[src/rtl/disp_scan_ctrl.sv]
// Time-multiplexed scan controller for a 4-digit HH:MM display: walks one shared
// BCD decoder across the digits with a dead-time blank before each lit phase.
module disp_scan_ctrl #(
  parameter int PRESC       = 250,
  parameter int BLANK_TICKS = 1,
  parameter int DRIVE_TICKS = 4
) (
  input  logic       clk,
  input  logic       rst,
  input  logic [3:0] d0,
  input  logic [3:0] d1,
  input  logic [3:0] d2,
  input  logic [3:0] d3,
  input  logic       lzb_en,
  input  logic       colon_in,
  output logic [3:0] dec_val,
  output logic       dec_tens,
  output logic [3:0] dig_en,
  output logic       colon_out,
  output logic [1:0] slot_idx
);

  localparam int CNT_W = (PRESC > 1) ? $clog2(PRESC) : 1;
  localparam int MAX_T = (BLANK_TICKS > DRIVE_TICKS) ? BLANK_TICKS : DRIVE_TICKS;
  localparam int PH_W  = (MAX_T > 1) ? $clog2(MAX_T) : 1;

  localparam logic [CNT_W-1:0] CNT_LAST   = CNT_W'(PRESC - 1);
  localparam logic [PH_W-1:0]  BLANK_LAST = PH_W'(BLANK_TICKS - 1);
  localparam logic [PH_W-1:0]  DRIVE_LAST = PH_W'(DRIVE_TICKS - 1);

  typedef enum logic {BLANK, DRIVE} state_t;

  state_t           state_reg, state_next;
  logic [CNT_W-1:0] cnt_reg, cnt_next;
  logic [PH_W-1:0]  phase_reg, phase_next;
  logic [1:0]       slot_reg, slot_next;
  logic [3:0]       dec_val_reg, dec_val_next;
  logic             dec_tens_reg, dec_tens_next;
  logic [3:0]       dig_en_reg, dig_en_next;
  logic             colon_reg, colon_next;

  logic             tick;
  logic [3:0]       d_sel;
  logic             invalid;
  logic             lz_blank;
  logic [3:0]       slot_onehot;

  genvar gi;
  generate
    for (gi = 0; gi < 4; gi++) begin : g_onehot
      assign slot_onehot[gi] = (slot_reg == 2'(gi));
    end
  endgenerate

  always_comb begin
    d_sel = d0;
    case (slot_reg)
      2'd0: d_sel = d0;
      2'd1: d_sel = d1;
      2'd2: d_sel = d2;
      2'd3: d_sel = d3;
      default: d_sel = d0;
    endcase
  end

  // The minutes-tens digit only has a 0..5 decoder path, so 6..9 is also illegal there.
  assign invalid  = (d_sel > 4'd9) || ((slot_reg == 2'd1) && (d_sel > 4'd5));
  assign lz_blank = lzb_en && (slot_reg == 2'd3) && (d_sel == 4'd0);
  assign tick     = (cnt_reg == CNT_LAST) && !rst;

  always_comb begin
    state_next    = state_reg;
    phase_next    = phase_reg;
    slot_next     = slot_reg;
    dec_val_next  = dec_val_reg;
    dec_tens_next = dec_tens_reg;
    dig_en_next   = dig_en_reg;
    cnt_next      = tick ? '0 : cnt_reg + CNT_W'(1);

    case (state_reg)
      BLANK: begin
        if (tick) begin
          if (phase_reg == BLANK_LAST) begin
            state_next    = DRIVE;
            phase_next    = '0;
            dec_val_next  = invalid ? 4'hF : d_sel;
            dec_tens_next = slot_reg[0];
            dig_en_next   = (invalid || lz_blank) ? 4'b0000 : slot_onehot;
          end else begin
            phase_next = phase_reg + PH_W'(1);
          end
        end
      end
      DRIVE: begin
        if (tick) begin
          if (phase_reg == DRIVE_LAST) begin
            state_next  = BLANK;
            phase_next  = '0;
            slot_next   = slot_reg + 2'd1;
            dig_en_next = 4'b0000;
          end else begin
            phase_next = phase_reg + PH_W'(1);
          end
        end
      end
      default: state_next = BLANK;
    endcase

    // Registered form of colon_in AND (DRIVE) AND (slot 2), evaluated on the post-edge state.
    colon_next = colon_in && (state_next == DRIVE) && (slot_next == 2'd2);
  end

  always_ff @(posedge clk) begin
    if (rst) begin
      state_reg    <= BLANK;
      cnt_reg      <= '0;
      phase_reg    <= '0;
      slot_reg     <= 2'd0;
      dec_val_reg  <= 4'd0;
      dec_tens_reg <= 1'b0;
      dig_en_reg   <= 4'b0000;
      colon_reg    <= 1'b0;
    end else begin
      state_reg    <= state_next;
      cnt_reg      <= cnt_next;
      phase_reg    <= phase_next;
      slot_reg     <= slot_next;
      dec_val_reg  <= dec_val_next;
      dec_tens_reg <= dec_tens_next;
      dig_en_reg   <= dig_en_next;
      colon_reg    <= colon_next;
    end
  end

  assign dec_val   = dec_val_reg;
  assign dec_tens  = dec_tens_reg;
  assign dig_en    = dig_en_reg;
  assign colon_out = colon_reg;
  assign slot_idx  = slot_reg;

endmodule

[config.mk]
export PLATFORM = asap7
export DESIGN_NAME = disp_scan_ctrl
export DESIGN_NICKNAME = d
export VERILOG_FILES = /design/src/rtl/disp_scan_ctrl.sv
export SDC_FILE = /design/constraint.sdc
export NUM_CORES = 1
export LEC_CHECK = 0
export ABC_CLOCK_PERIOD_IN_PS = 910
export BUFFER_PORTS_ARGS = -buffer_cell BUFx2_ASAP7_75t_R
export CAP_MARGIN = 20
export CORE_ASPECT_RATIO = 1.75
export CORE_UTILIZATION = 55
export CORNER = WC
export DETAILED_ROUTE_END_ITERATION = 10
export HOLD_SLACK_MARGIN = 15.0
export PLACE_DENSITY = 0.85
export SLEW_MARGIN = 20
export SYNTH_ARGS = -nofsm -noshare
export SYNTH_HDL_FRONTEND = slang
export SYNTH_SLANG_ARGS = --single-unit
[constraint.sdc]
# times in ps, capacitances in fF
create_clock -name clk -period 910 [get_ports clk]
set_input_delay 0 -clock clk [delete_from_list [all_inputs] [get_ports clk]]
set_output_delay 0 -clock clk [all_outputs]
set_load 1 [all_outputs]
==> run_results.csv, run 1 <==
group,metric,value,unit
worst_setup_path,end_kind,"register",
floorplanning,rows,28,
clocking,cts.sinks,23,
floorplanning,core,33.1,um2
routing,m4_length,20,um
status,status,"finished, final reports clean",
routing,drcViolationCount,0,
final_layout,multiInputGateArea,10.7,um2
yosys,yosysTopAreaCell,"DFFHQNx1",
final_layout,syn_to_final_growth,22.5,%
timing,rsz0062_at_grt,"no",
timing,max_freq,2070,MHz
final_layout,seqCellArea,6.71,um2
clocking,clockBufferDepth,2,
routing,vias,1391,
routing,drt-initial-drc-count,36,
yosys,yosys-top-cells-area,"DFFHQNx1 35%, OR3x1 5.5%, NAND2x1 5.1%",
yosys,syn-instance-count,150,
floorplanning,fp.dieW,6.44,um
global_routing,grt_use_total,6.98,%
routing,via_per_inst,5.70,
worst_hold_path,hp-class,"in -> reg",
routing,ant_nets,0,
clocking,path_clk_slew,60,ps
final_layout,n_antenna_cell,0,
yosys,yosys-top-cells-count,"23 x DFFHQNx1, 20 x INVx1, 12 x OR3x1, 11 x NAND2x1",
clocking,htreeDepth,1,
flow_run,max_cap_violations,0,
routing,wl_m2,102,um
power,p_leak,296,nW
yosys,ys_types,32,
worst_setup_path,criticalPathCategory,"reg -> reg",
routing,detail_route.wl_per_cell,1.41,um
clocking,cts_tree,"built",
placed_design,dpl_cell_area,22.2,um2
yosys,ys_warn_count,1,
final_layout,largest_reg_flops,8,
worst_setup_path,critPathArrivalTime,538,ps
global_routing,overflow,0,
yosys,syn_area_per_cell,0.127,um2
timing,hold_viol_final,0,
timing,worst_clock_skew,8.60,ps
clocking,cts.repair.resized,0,
worst_setup_path,ff2ff_path_depth,6,
worst_setup_path,critPathLaunchType,"register",
yosys,ys_seq_area_share,35.3,%
routing,drt-total-wl,345,um
yosys,synth_most_common_cell,"DFFHQNx1",
floorplanning,dieArea,62.9,um2
worst_setup_path,reg2reg_slack,428,ps
clocking,insertion_delay,73,ps
clocking,cts_buffers,3,
routing,route.m3.wl,195,um
timing,drv_slew,0,
yosys,ys.flop_type,"DFFHQNx1",
power,ir_drop,0.000560,V
placed_design,portBuffers,31,
routing,dr.pass1.iters,2,
timing,tightest_slew,220,ps
yosys,synthesis.nets,170,
yosys,async_reset_ff_share,0,%
placed_design,dp_hpwl,278,um
global_routing,grt_pass1_vias,1385,
floorplanning,ioPinCount,32,
floorplanning,start_util,57.4,%
timing,slew-limit-headroom,31.4,%
timing,tns,0,ps
clocking,cts-root-buf,"BUFx2",
final_layout,fin_nets,209,
worst_setup_path,r2r-end,"colon_out",
timing,fin_crit_sh,53.0,%
final_layout,design_area,23.3,um2
power,power.density,1680,nW/um2
worst_setup_path,worstPathRequired,965,ps
global_routing,grt_start_max_net_pins,21,
final_layout,nFillCells,189,
final_layout,drive_gt1_share,42.0,%
timing,fin_crit,482,ps
worst_setup_path,cp-endpoint,"colon_out",
floorplanning,dieHeight,9.77,um
worst_setup_path,critPathMaxFanout,11,
yosys,ys_seq_elements,23,
yosys,synth_area,19.0,um2
timing,setup_viol_count_final,0,
yosys,post-synth-top-area-fraction,35.3,%
global_routing,grt_pass1_wl,580,um
worst_setup_path,reg2reg_from,"cnt_reg[5]",
placed_design,gp_congestion,0.511,
worst_setup_path,crit_start,"cnt_reg[5]",
[power by group]
group | internal [mW] | total [mW] | leakage [nW] | switching (mW)
clock | 0.00349 | 0.0103 | 3.77 | 0.00679
sequential | 0.0237 | 0.0242 | 58.4 | 0.000438
combinational | 0.00243 | 0.00454 | 234 | 0.00188
total | 0.0296 | 0.0390 | 296 | 0.00911
[repair_timing]
item                       in CTS  in global routing
setup buffers                   0                  0
hold buffers                   10                  0
hold endpoints to repair       10                  0
setup endpoints to repair       0                  0
[per-stage QoR]
| stage | hold WS, ps | cells | setup slack [ps] | total power [mW] | util (%) |
|---|---|---|---|---|---|
| after floorplan | 7.21 | 150 | 483 | 0.0278 | - |
| after global placement | 34.4 | 230 | 447 | 0.0293 | 67.2 |
| after detailed placement | 35.0 | 230 | 443 | 0.0293 | 67.2 |
| after CTS | 15.7 | 244 | 429 | 0.0391 | 70.3 |
| after global routing | 15.2 | 244 | 412 | 0.0400 | 70.3 |
| final | 17.0 | 244 | 428 | 0.0390 | 70.3 |
[placed cells by master (no fill, tap or decap), drive strengths merged]
cell    Yosys  routed
OA21        4       4
XOR2        2       2
AO22        4       4
NOR3        1       1
BUF         7      45
OR3        12      12
NAND2      11      11
AO211       4       4
OAI21       7       7
INV        21      21
AND4        2       2
AOI21       5       5
XNOR2       1       1
OR2         4       4
AND3        8       8
OA211       7       7
OR4         7       7
OR5         1       1
OAI22       1       1
AO21        6       6
AND2        8       8
DFFHQN     23      23
NOR2        4       4
[critical path: stages, from the launching register on]
cell and delay (ps):
DFFHQNx1 106, OR4x1 68, OR5x1 128, OAI22x1 40, AO21x2 44, AND4x2 51, BUFx2 28
[worst min path at each step]
stage,start,end,depth (start not counted)
final,d2[1],dec_val[1],4
after global routing,d1[2],dec_val[3],4
after CTS,d1[2],dec_val[3],4
after detailed placement,colon_in,colon_out,2
after global placement,colon_in,colon_out,2
after floorplan,colon_in,colon_out,1
[layer usage]
layer  GRT usage, %  vias to the layer above  part of all wire, %
M7                0                        -                    0
M6                0                        0                    0
M5             3.89                        0                  7.5
M4             1.86                       24                  5.8
M3             16.0                       67                   57
M2             11.8                      707                   30
M1                -                      593                    -
[cell families (layout without fill, tap and decap cells)]
| kind of cell | count (synthesis) | after routing | share of synthesized area, % |
|---|---|---|---|
| xor+xnor | 3 | 3 | 2.53 |
| simple gates | 58 | 58 | 28.7 |
| buf+inv | 28 | 66 | 8.29 |
| flops | 23 | 23 | 35.3 |
| compound gates | 38 | 38 | 25.1 |
[final cells by class]
class / instances / area share, %
Sequential cell: 23 / 28.8
Clock buffer: 4 / 1.25
Multi-Input combinational cell: 99 / 46.0
Timing Repair Buffer: 41 / 12.9
Inverter: 21 / 4.01
Tap cell: 56 / 7.02
(Power assumes the default switching activity.)
==> run 2, diff against run 1 <==
- ABC_CLOCK_PERIOD_IN_PS: 910 -> 430
- CORE_UTILIZATION: 55 -> 49
- PLACE_DENSITY: 0.85 -> 0.81
- clock period: 910 -> 430 ps (I/O delays scaled with it)
==> run_results.csv, run 2 (same netlist as run 1, synthesis figures left out) <==
group,metric,value,unit
status,status,"finished, final reports clean",
routing,drt-total-wl,385,um
routing,vias,1500,
clocking,cts.sinks,23,
placed_design,gp_congestion,0.517,
timing,max_freq,2360,MHz
worst_setup_path,max_stage_delay,105,ps
power,ir_drop,0.00120,V
timing,setup_viol_count_final,0,
floorplanning,ioPinCount,32,
routing,m4_length,24,um
floorplanning,dieHeight,10.2,um
timing,fin_crit_sh,98.6,%
placed_design,dp_hpwl,303,um
final_layout,n_antenna_cell,0,
clocking,htreeDepth,1,
global_routing,grt_pass1_vias,1569,
timing,slew-limit-headroom,70.1,%
routing,drt-initial-drc-count,12,
worst_hold_path,hp-class,"in -> reg",
clocking,insertion_delay,72,ps
clocking,path_clk_slew,60,ps
flow_run,max_cap_violations,0,
power,p_leak,321,nW
clocking,clockBufferDepth,2,
worst_setup_path,critPathMaxFanout,7,
placed_design,dpl_cell_area,23.2,um2
timing,tns,0,ps
global_routing,grt_use_total,7.21,%
final_layout,fin_nets,226,
clocking,cts_tree,"built",
worst_setup_path,ff2ff_path_depth,5,
routing,dr.pass1.iters,4,
floorplanning,dieArea,68.6,um2
worst_hold_path,hold_depth,4,
worst_setup_path,end_kind,"register",
worst_setup_path,critical_path_buf_inv_count,0,
floorplanning,rows,30,
worst_setup_path,slowest_stage,"OR5x2",
final_layout,stdcell_count,265,
final_layout,nFillCells,194,
routing,route.m3.wl,219,um
global_routing,overflow,0,
timing,drv_slew,0,
timing,worst_hold_slack,18.6,ps
clocking,cts_buffers,3,
worst_setup_path,worstPathCellList,"OR4x1 -> OR5x2 -> OR2x6 -> OR4x1 -> OAI21x1",
power,total_power,0.0836,mW
worst_setup_path,path_depth,5,
final_layout,layout_commonest_cell,"BUFx2",
global_routing,grt_pass1_wl,625,um
worst_setup_path,criticalPathCategory,"reg -> reg",
routing,drcViolationCount,0,
final_layout,design_area,24.7,um2
clocking,cts-root-buf,"BUFx2",
routing,via_per_inst,5.66,
routing,ant_nets,0,
placed_design,place_ws,-3.77,ps
worst_setup_path,cp_common_cell,"OR4x1",
worst_setup_path,critical_path.top_delay_family,"simple AND/OR/NAND/NOR gates",
timing,fin_ws,6.11,ps
worst_setup_path,critPathArrivalTime,475,ps
final_layout,largest_reg_flops,8,
placed_design,dpl.cell_count,246,
worst_setup_path,critPathLaunchType,"register",
placed_design,portBuffers,31,
timing,fin_crit,424,ps
routing,wl_m2,113,um
floorplanning,fp.dieW,6.71,um
final_layout,drive_gt1_share,47.3,%
final_layout,syn_to_final_growth,30.1,%
routing,detail_route.wl_per_cell,1.45,um
timing,worst_clock_skew,6.59,ps
timing,tightest_slew,95.7,ps
timing,hold_viol_final,0,
final_layout,fin_util,65.7,%
global_routing,grt_start_max_net_pins,15,
floorplanning,start_util,50.5,%
final_layout,final_cell_mix,"60 x BUFx2, 22 x DFFHQNx1, 20 x INVx1",
worst_setup_path,worstPathRequired,481,ps
power,power.density,3380,nW/um2
floorplanning,core,37.6,um2
## run 2: changes by cell type in the layout (fill, tap and decap cells not counted)
| cell | change |
|---|---|
| BUFx2 | +15 |
| BUFx3 | +1 |
| DFFHQNx1 | -1 |
| DFFHQNx2 | +1 |
| OR5x2 | +1 |
## run 2: cell type report
cell class	count	area, um2	share of cell area [%]
multi-input cells	100	10.8	43.9
flip-flops and latches	23	6.72	27.2
well taps	60	1.75	7.08
inverters	21	0.933	3.78
clock buffers	4	0.292	1.18
repair buffers	57	4.17	16.9
## run 2: report_power, final
group,switching [mW],internal (mW)
combinational,0.00462,0.00564
sequential,0.000592,0.0502
clock,0.0148,0.00740
## run 2: path summary, 6_finish.rpt
check,from,end,slack [ps]
worst max-delay path,cnt_reg[6],dig_en[1],6
worst min-delay path,d1[2],dec_val[3],19
worst max register to register,cnt_reg[6],dig_en[1],6
worst min register to register,dig_en[1],dig_en[1],92
## run 2: timing repair
action                                  CTS  global route
endpoints found under the hold margin     5             0
setup buffers                             0             3
hold buffers                             11             0
pin swaps                                 1             2
endpoints found under the setup margin    5             4
gates resized for setup                   1             1
gates cloned                              1             0
## run 2: metal layers
| layer | share of wire [%] | global-route usage (%) | up-vias |
|---|---|---|---|
| M5 | 7.0 | 2.93 | 0 |
| M3 | 57 | 18.2 | 70 |
| M4 | 6.2 | 1.78 | 24 |
| M7 | 0 | 0 | - |
| M1 | - | - | 631 |
| M6 | 0 | 0 | 0 |
| M2 | 29 | 11.3 | 775 |
## run 2: worst reg2reg max path: cells and delay by family, from the launching register on
family / cells / stage delay, ps
and+or+nand+nor: 4 / 289
AOI/OAI and AO/OA: 1 / 19
DFF: 1 / 94
==> run 3, diff against run 2 <==
- ABC_AREA: unset -> 1
- CORE_UTILIZATION: 49 -> 51
- PLACE_DENSITY: 0.81 -> 0.82
- SKIP_LAST_GASP: unset -> 1
==> run_results.csv, run 3 <==
group,metric,value,unit
yosys,yosys-top-cells-count,"37 x INVx1, 28 x NAND2x1, 23 x DFFHQNx1, 13 x NOR2x1, 10 x NAND3x1",
yosys,yosysTopAreaCell,"DFFHQNx1",
power,total_power,0.0830,mW
worst_setup_path,end_kind,"register",
timing,fin_crit_sh,94.8,%
timing,rsz0062_at_grt,"no",
yosys,post-synth-top-area-fraction,29.4,%
worst_setup_path,criticalPathCategory,"reg -> reg",
final_layout,layout_commonest_cell,"BUFx2",
yosys,syn_area_per_cell,0.120,um2
final_layout,n_antenna_cell,0,
yosys,async_reset_ff_share,0,%
worst_hold_path,min_from,"d3[2]",
clocking,insertion_delay,72,ps
worst_setup_path,reg2reg_slack,22,ps
final_layout,drive_gt1_share,35.2,%
routing,drt-initial-drc-count,18,
worst_setup_path,r2r-end,"dig_en[2]",
worst_hold_path,hold_depth,6,
yosys,synthesis.nets,210,
routing,detail_route.wl_per_cell,1.21,um
clocking,cts_tree,"built",
final_layout,multiInputGateArea,13.3,um2
placed_design,gp_congestion,0.497,
clocking,path_clk_slew,60,ps
timing,tightest_slew,107,ps
routing,via_per_inst,5.20,
yosys,synth_most_common_cell,"INVx1",
timing,max_freq,2450,MHz
floorplanning,core,43.4,um2
clocking,clockBufferDepth,2,
yosys,ys.flop_type,"DFFHQNx1",
placed_design,portBuffers,31,
floorplanning,dieHeight,10.8,um
floorplanning,ioPinCount,32,
worst_hold_path,hp-class,"in -> reg",
global_routing,grt_start_max_net_pins,16,
timing,tns,0,ps
yosys,ys_seq_area_share,29.4,%
flow_run,max_cap_violations,0,
worst_setup_path,reg2reg_from,"slot_idx[0]",
timing,setup_viol_count_final,0,
global_routing,overflow,0,
timing,hold_viol_final,0,
final_layout,fin_nets,257,
floorplanning,start_util,52.5,%
routing,vias,1560,
routing,dr.pass1.iters,2,
floorplanning,dieArea,76.5,um2
global_routing,grt_pass1_vias,1638,
yosys,ys_seq_elements,23,
worst_setup_path,ff2ff_path_depth,9,
final_layout,seqCellArea,6.71,um2
final_layout,nFillCells,237,
power,ir_drop,0.00156,V
worst_setup_path,max_stage_delay,93,ps
power,power.density,3010,nW/um2
yosys,ys_types,29,
global_routing,grt_pass1_wl,654,um
clocking,cts_buffers,3,
routing,ant_nets,0,
floorplanning,rows,32,
worst_setup_path,worstPathRequired,487,ps
yosys,ys_warn_count,1,
yosys,synth_area,22.8,um2
final_layout,syn_to_final_growth,21.2,%
power,p_leak,339,nW
final_layout,largest_reg_flops,8,
global_routing,grt_use_total,6.40,%
timing,fin_crit,408,ps
clocking,htreeDepth,1,
yosys,syn-instance-count,190,
status,status,"finished, final reports clean",
worst_setup_path,critPathMaxFanout,15,
placed_design,dp_hpwl,311,um
timing,worst_clock_skew,6.64,ps
yosys,yosys-top-cells-area,"DFFHQNx1 29%, NAND2x1 11%, INVx1 7.1%",
routing,drcViolationCount,0,
timing,slew-limit-headroom,66.7,%
routing,drt-total-wl,364,um
clocking,cts-root-buf,"BUFx2",
worst_hold_path,min_to,"dec_val[2]",
floorplanning,fp.dieW,7.05,um
timing,drv_slew,0,
worst_setup_path,critPathArrivalTime,464,ps
final_layout,final_cell_mix,"49 x BUFx2, 37 x INVx1, 28 x NAND2x1",
worst_setup_path,slowest_stage,"DFFHQNx1",
worst_setup_path,critPathLaunchType,"register",
clocking,cts.sinks,23,
worst_setup_path,worstPathCellList,"BUFx6f -> BUFx2 -> NAND3x1 -> OAI21x1 -> NOR2x1 -> OAI21x1 -> NAND2x2 -> NAND3x1 -> AOI21x1",
clocking,cts.repair.resized,0,
-- run 3: cell types whose count changed in the layout (fill, tap and decap cells not counted), moves of 9 or more --
| cell | before | now |
|---|---|---|
| INVx1 | 20 | 37 |
| BUFx2 | 60 | 49 |
| NOR2x1 | 4 | 13 |
| OR3x1 | 12 | 1 |
| NAND2x1 | 11 | 28 |
| NAND3x1 | 0 | 10 |
-- run 3: kinds of logic after synthesis --
family                    Yosys count  synth area share (%)
DFF                                23                  29.4
xor gates and xnor gates            1                 0.704
and+or+nand+nor                    87                  42.1
buffers and inverters              47                  12.3
AOI/OAI and AO/OA                  32                  15.4
-- run 3: critical path, delay by kind of cell, from the launching register on --
| kind | cells | cell delay, ps |
|---|---|---|
| AND/OR/NAND/NOR | 4 | 120 |
| buffers and inverters | 2 | 93 |
| flip-flops | 1 | 93 |
| AO/OA/AOI/OAI | 3 | 81 |
-- run 3: worst max-delay path by stage --
stage / end / cells after the start / from / slack, ps
after global placement: dec_val[0] / 8 / slot_idx[1] / 12
final: dig_en[2] / 9 / slot_idx[0] / 22
after CTS: dec_val[0] / 9 / slot_idx[0] / 22
after detailed placement: dec_val[2] / 8 / slot_idx[1] / 6
after floorplan: dec_val[0] / 8 / slot_idx[1] / 36
after global routing: dig_en[2] / 9 / slot_idx[0] / 2
-- run 3: cell type report --
type / count / area share [%]
Sequential cell: 23 / 24.3
Multi-Input combinational cell: 120 / 48.0
Tap cell: 64 / 6.75
Clock buffer: 4 / 1.06
Inverter: 42 / 7.18
Timing Repair Buffer: 47 / 12.7
-- run 3: repair_timing --
action / 4_1_cts / 5_1_grt
endpoints found under the setup margin: 1 / 1
endpoints found under the hold margin: 10 / 0
setup buffers: 2 / 0
hold buffers: 8 / 0
pin swaps: 0 / 1
-- run 3: power by group --
part	total [mW]	switching [mW]	internal (mW)
clock	0.0221	0.0147	0.00740
combinational	0.0104	0.00538	0.00478
sequential	0.0505	0.000443	0.0500
total	0.0830	0.0205	0.0622
-- run 3: routing by layer --
layer / routed length [um] / GRT usage, % / share of wire, % / up-vias
M7: 0 / 0 / 0 / -
M6: 0 / 0 / 0 / 0
M5: 15 / 2.82 / 4.1 / 0
M4: 21 / 1.58 / 5.8 / 17
M3: 211 / 15.3 / 58 / 55
M2: 114 / 10.8 / 31 / 806
M1: - / - / - / 682
-- run 3: stage by stage --
step           util, %  cell area (um2)  instances  setup WS, ps  hold WS (ps)
2_1_floorplan        -             22.8        190          36.4          6.46
3_3_place_gp      61.3             26.6        286          12.3          36.9
3_5_place_dp      61.3             26.6        286          5.72          38.1
4_1_cts           63.7             27.6        300          21.5          16.7
5_1_grt           63.7             27.6        300          1.99          17.0
6_report          63.7             27.6        300          22.2          16.6
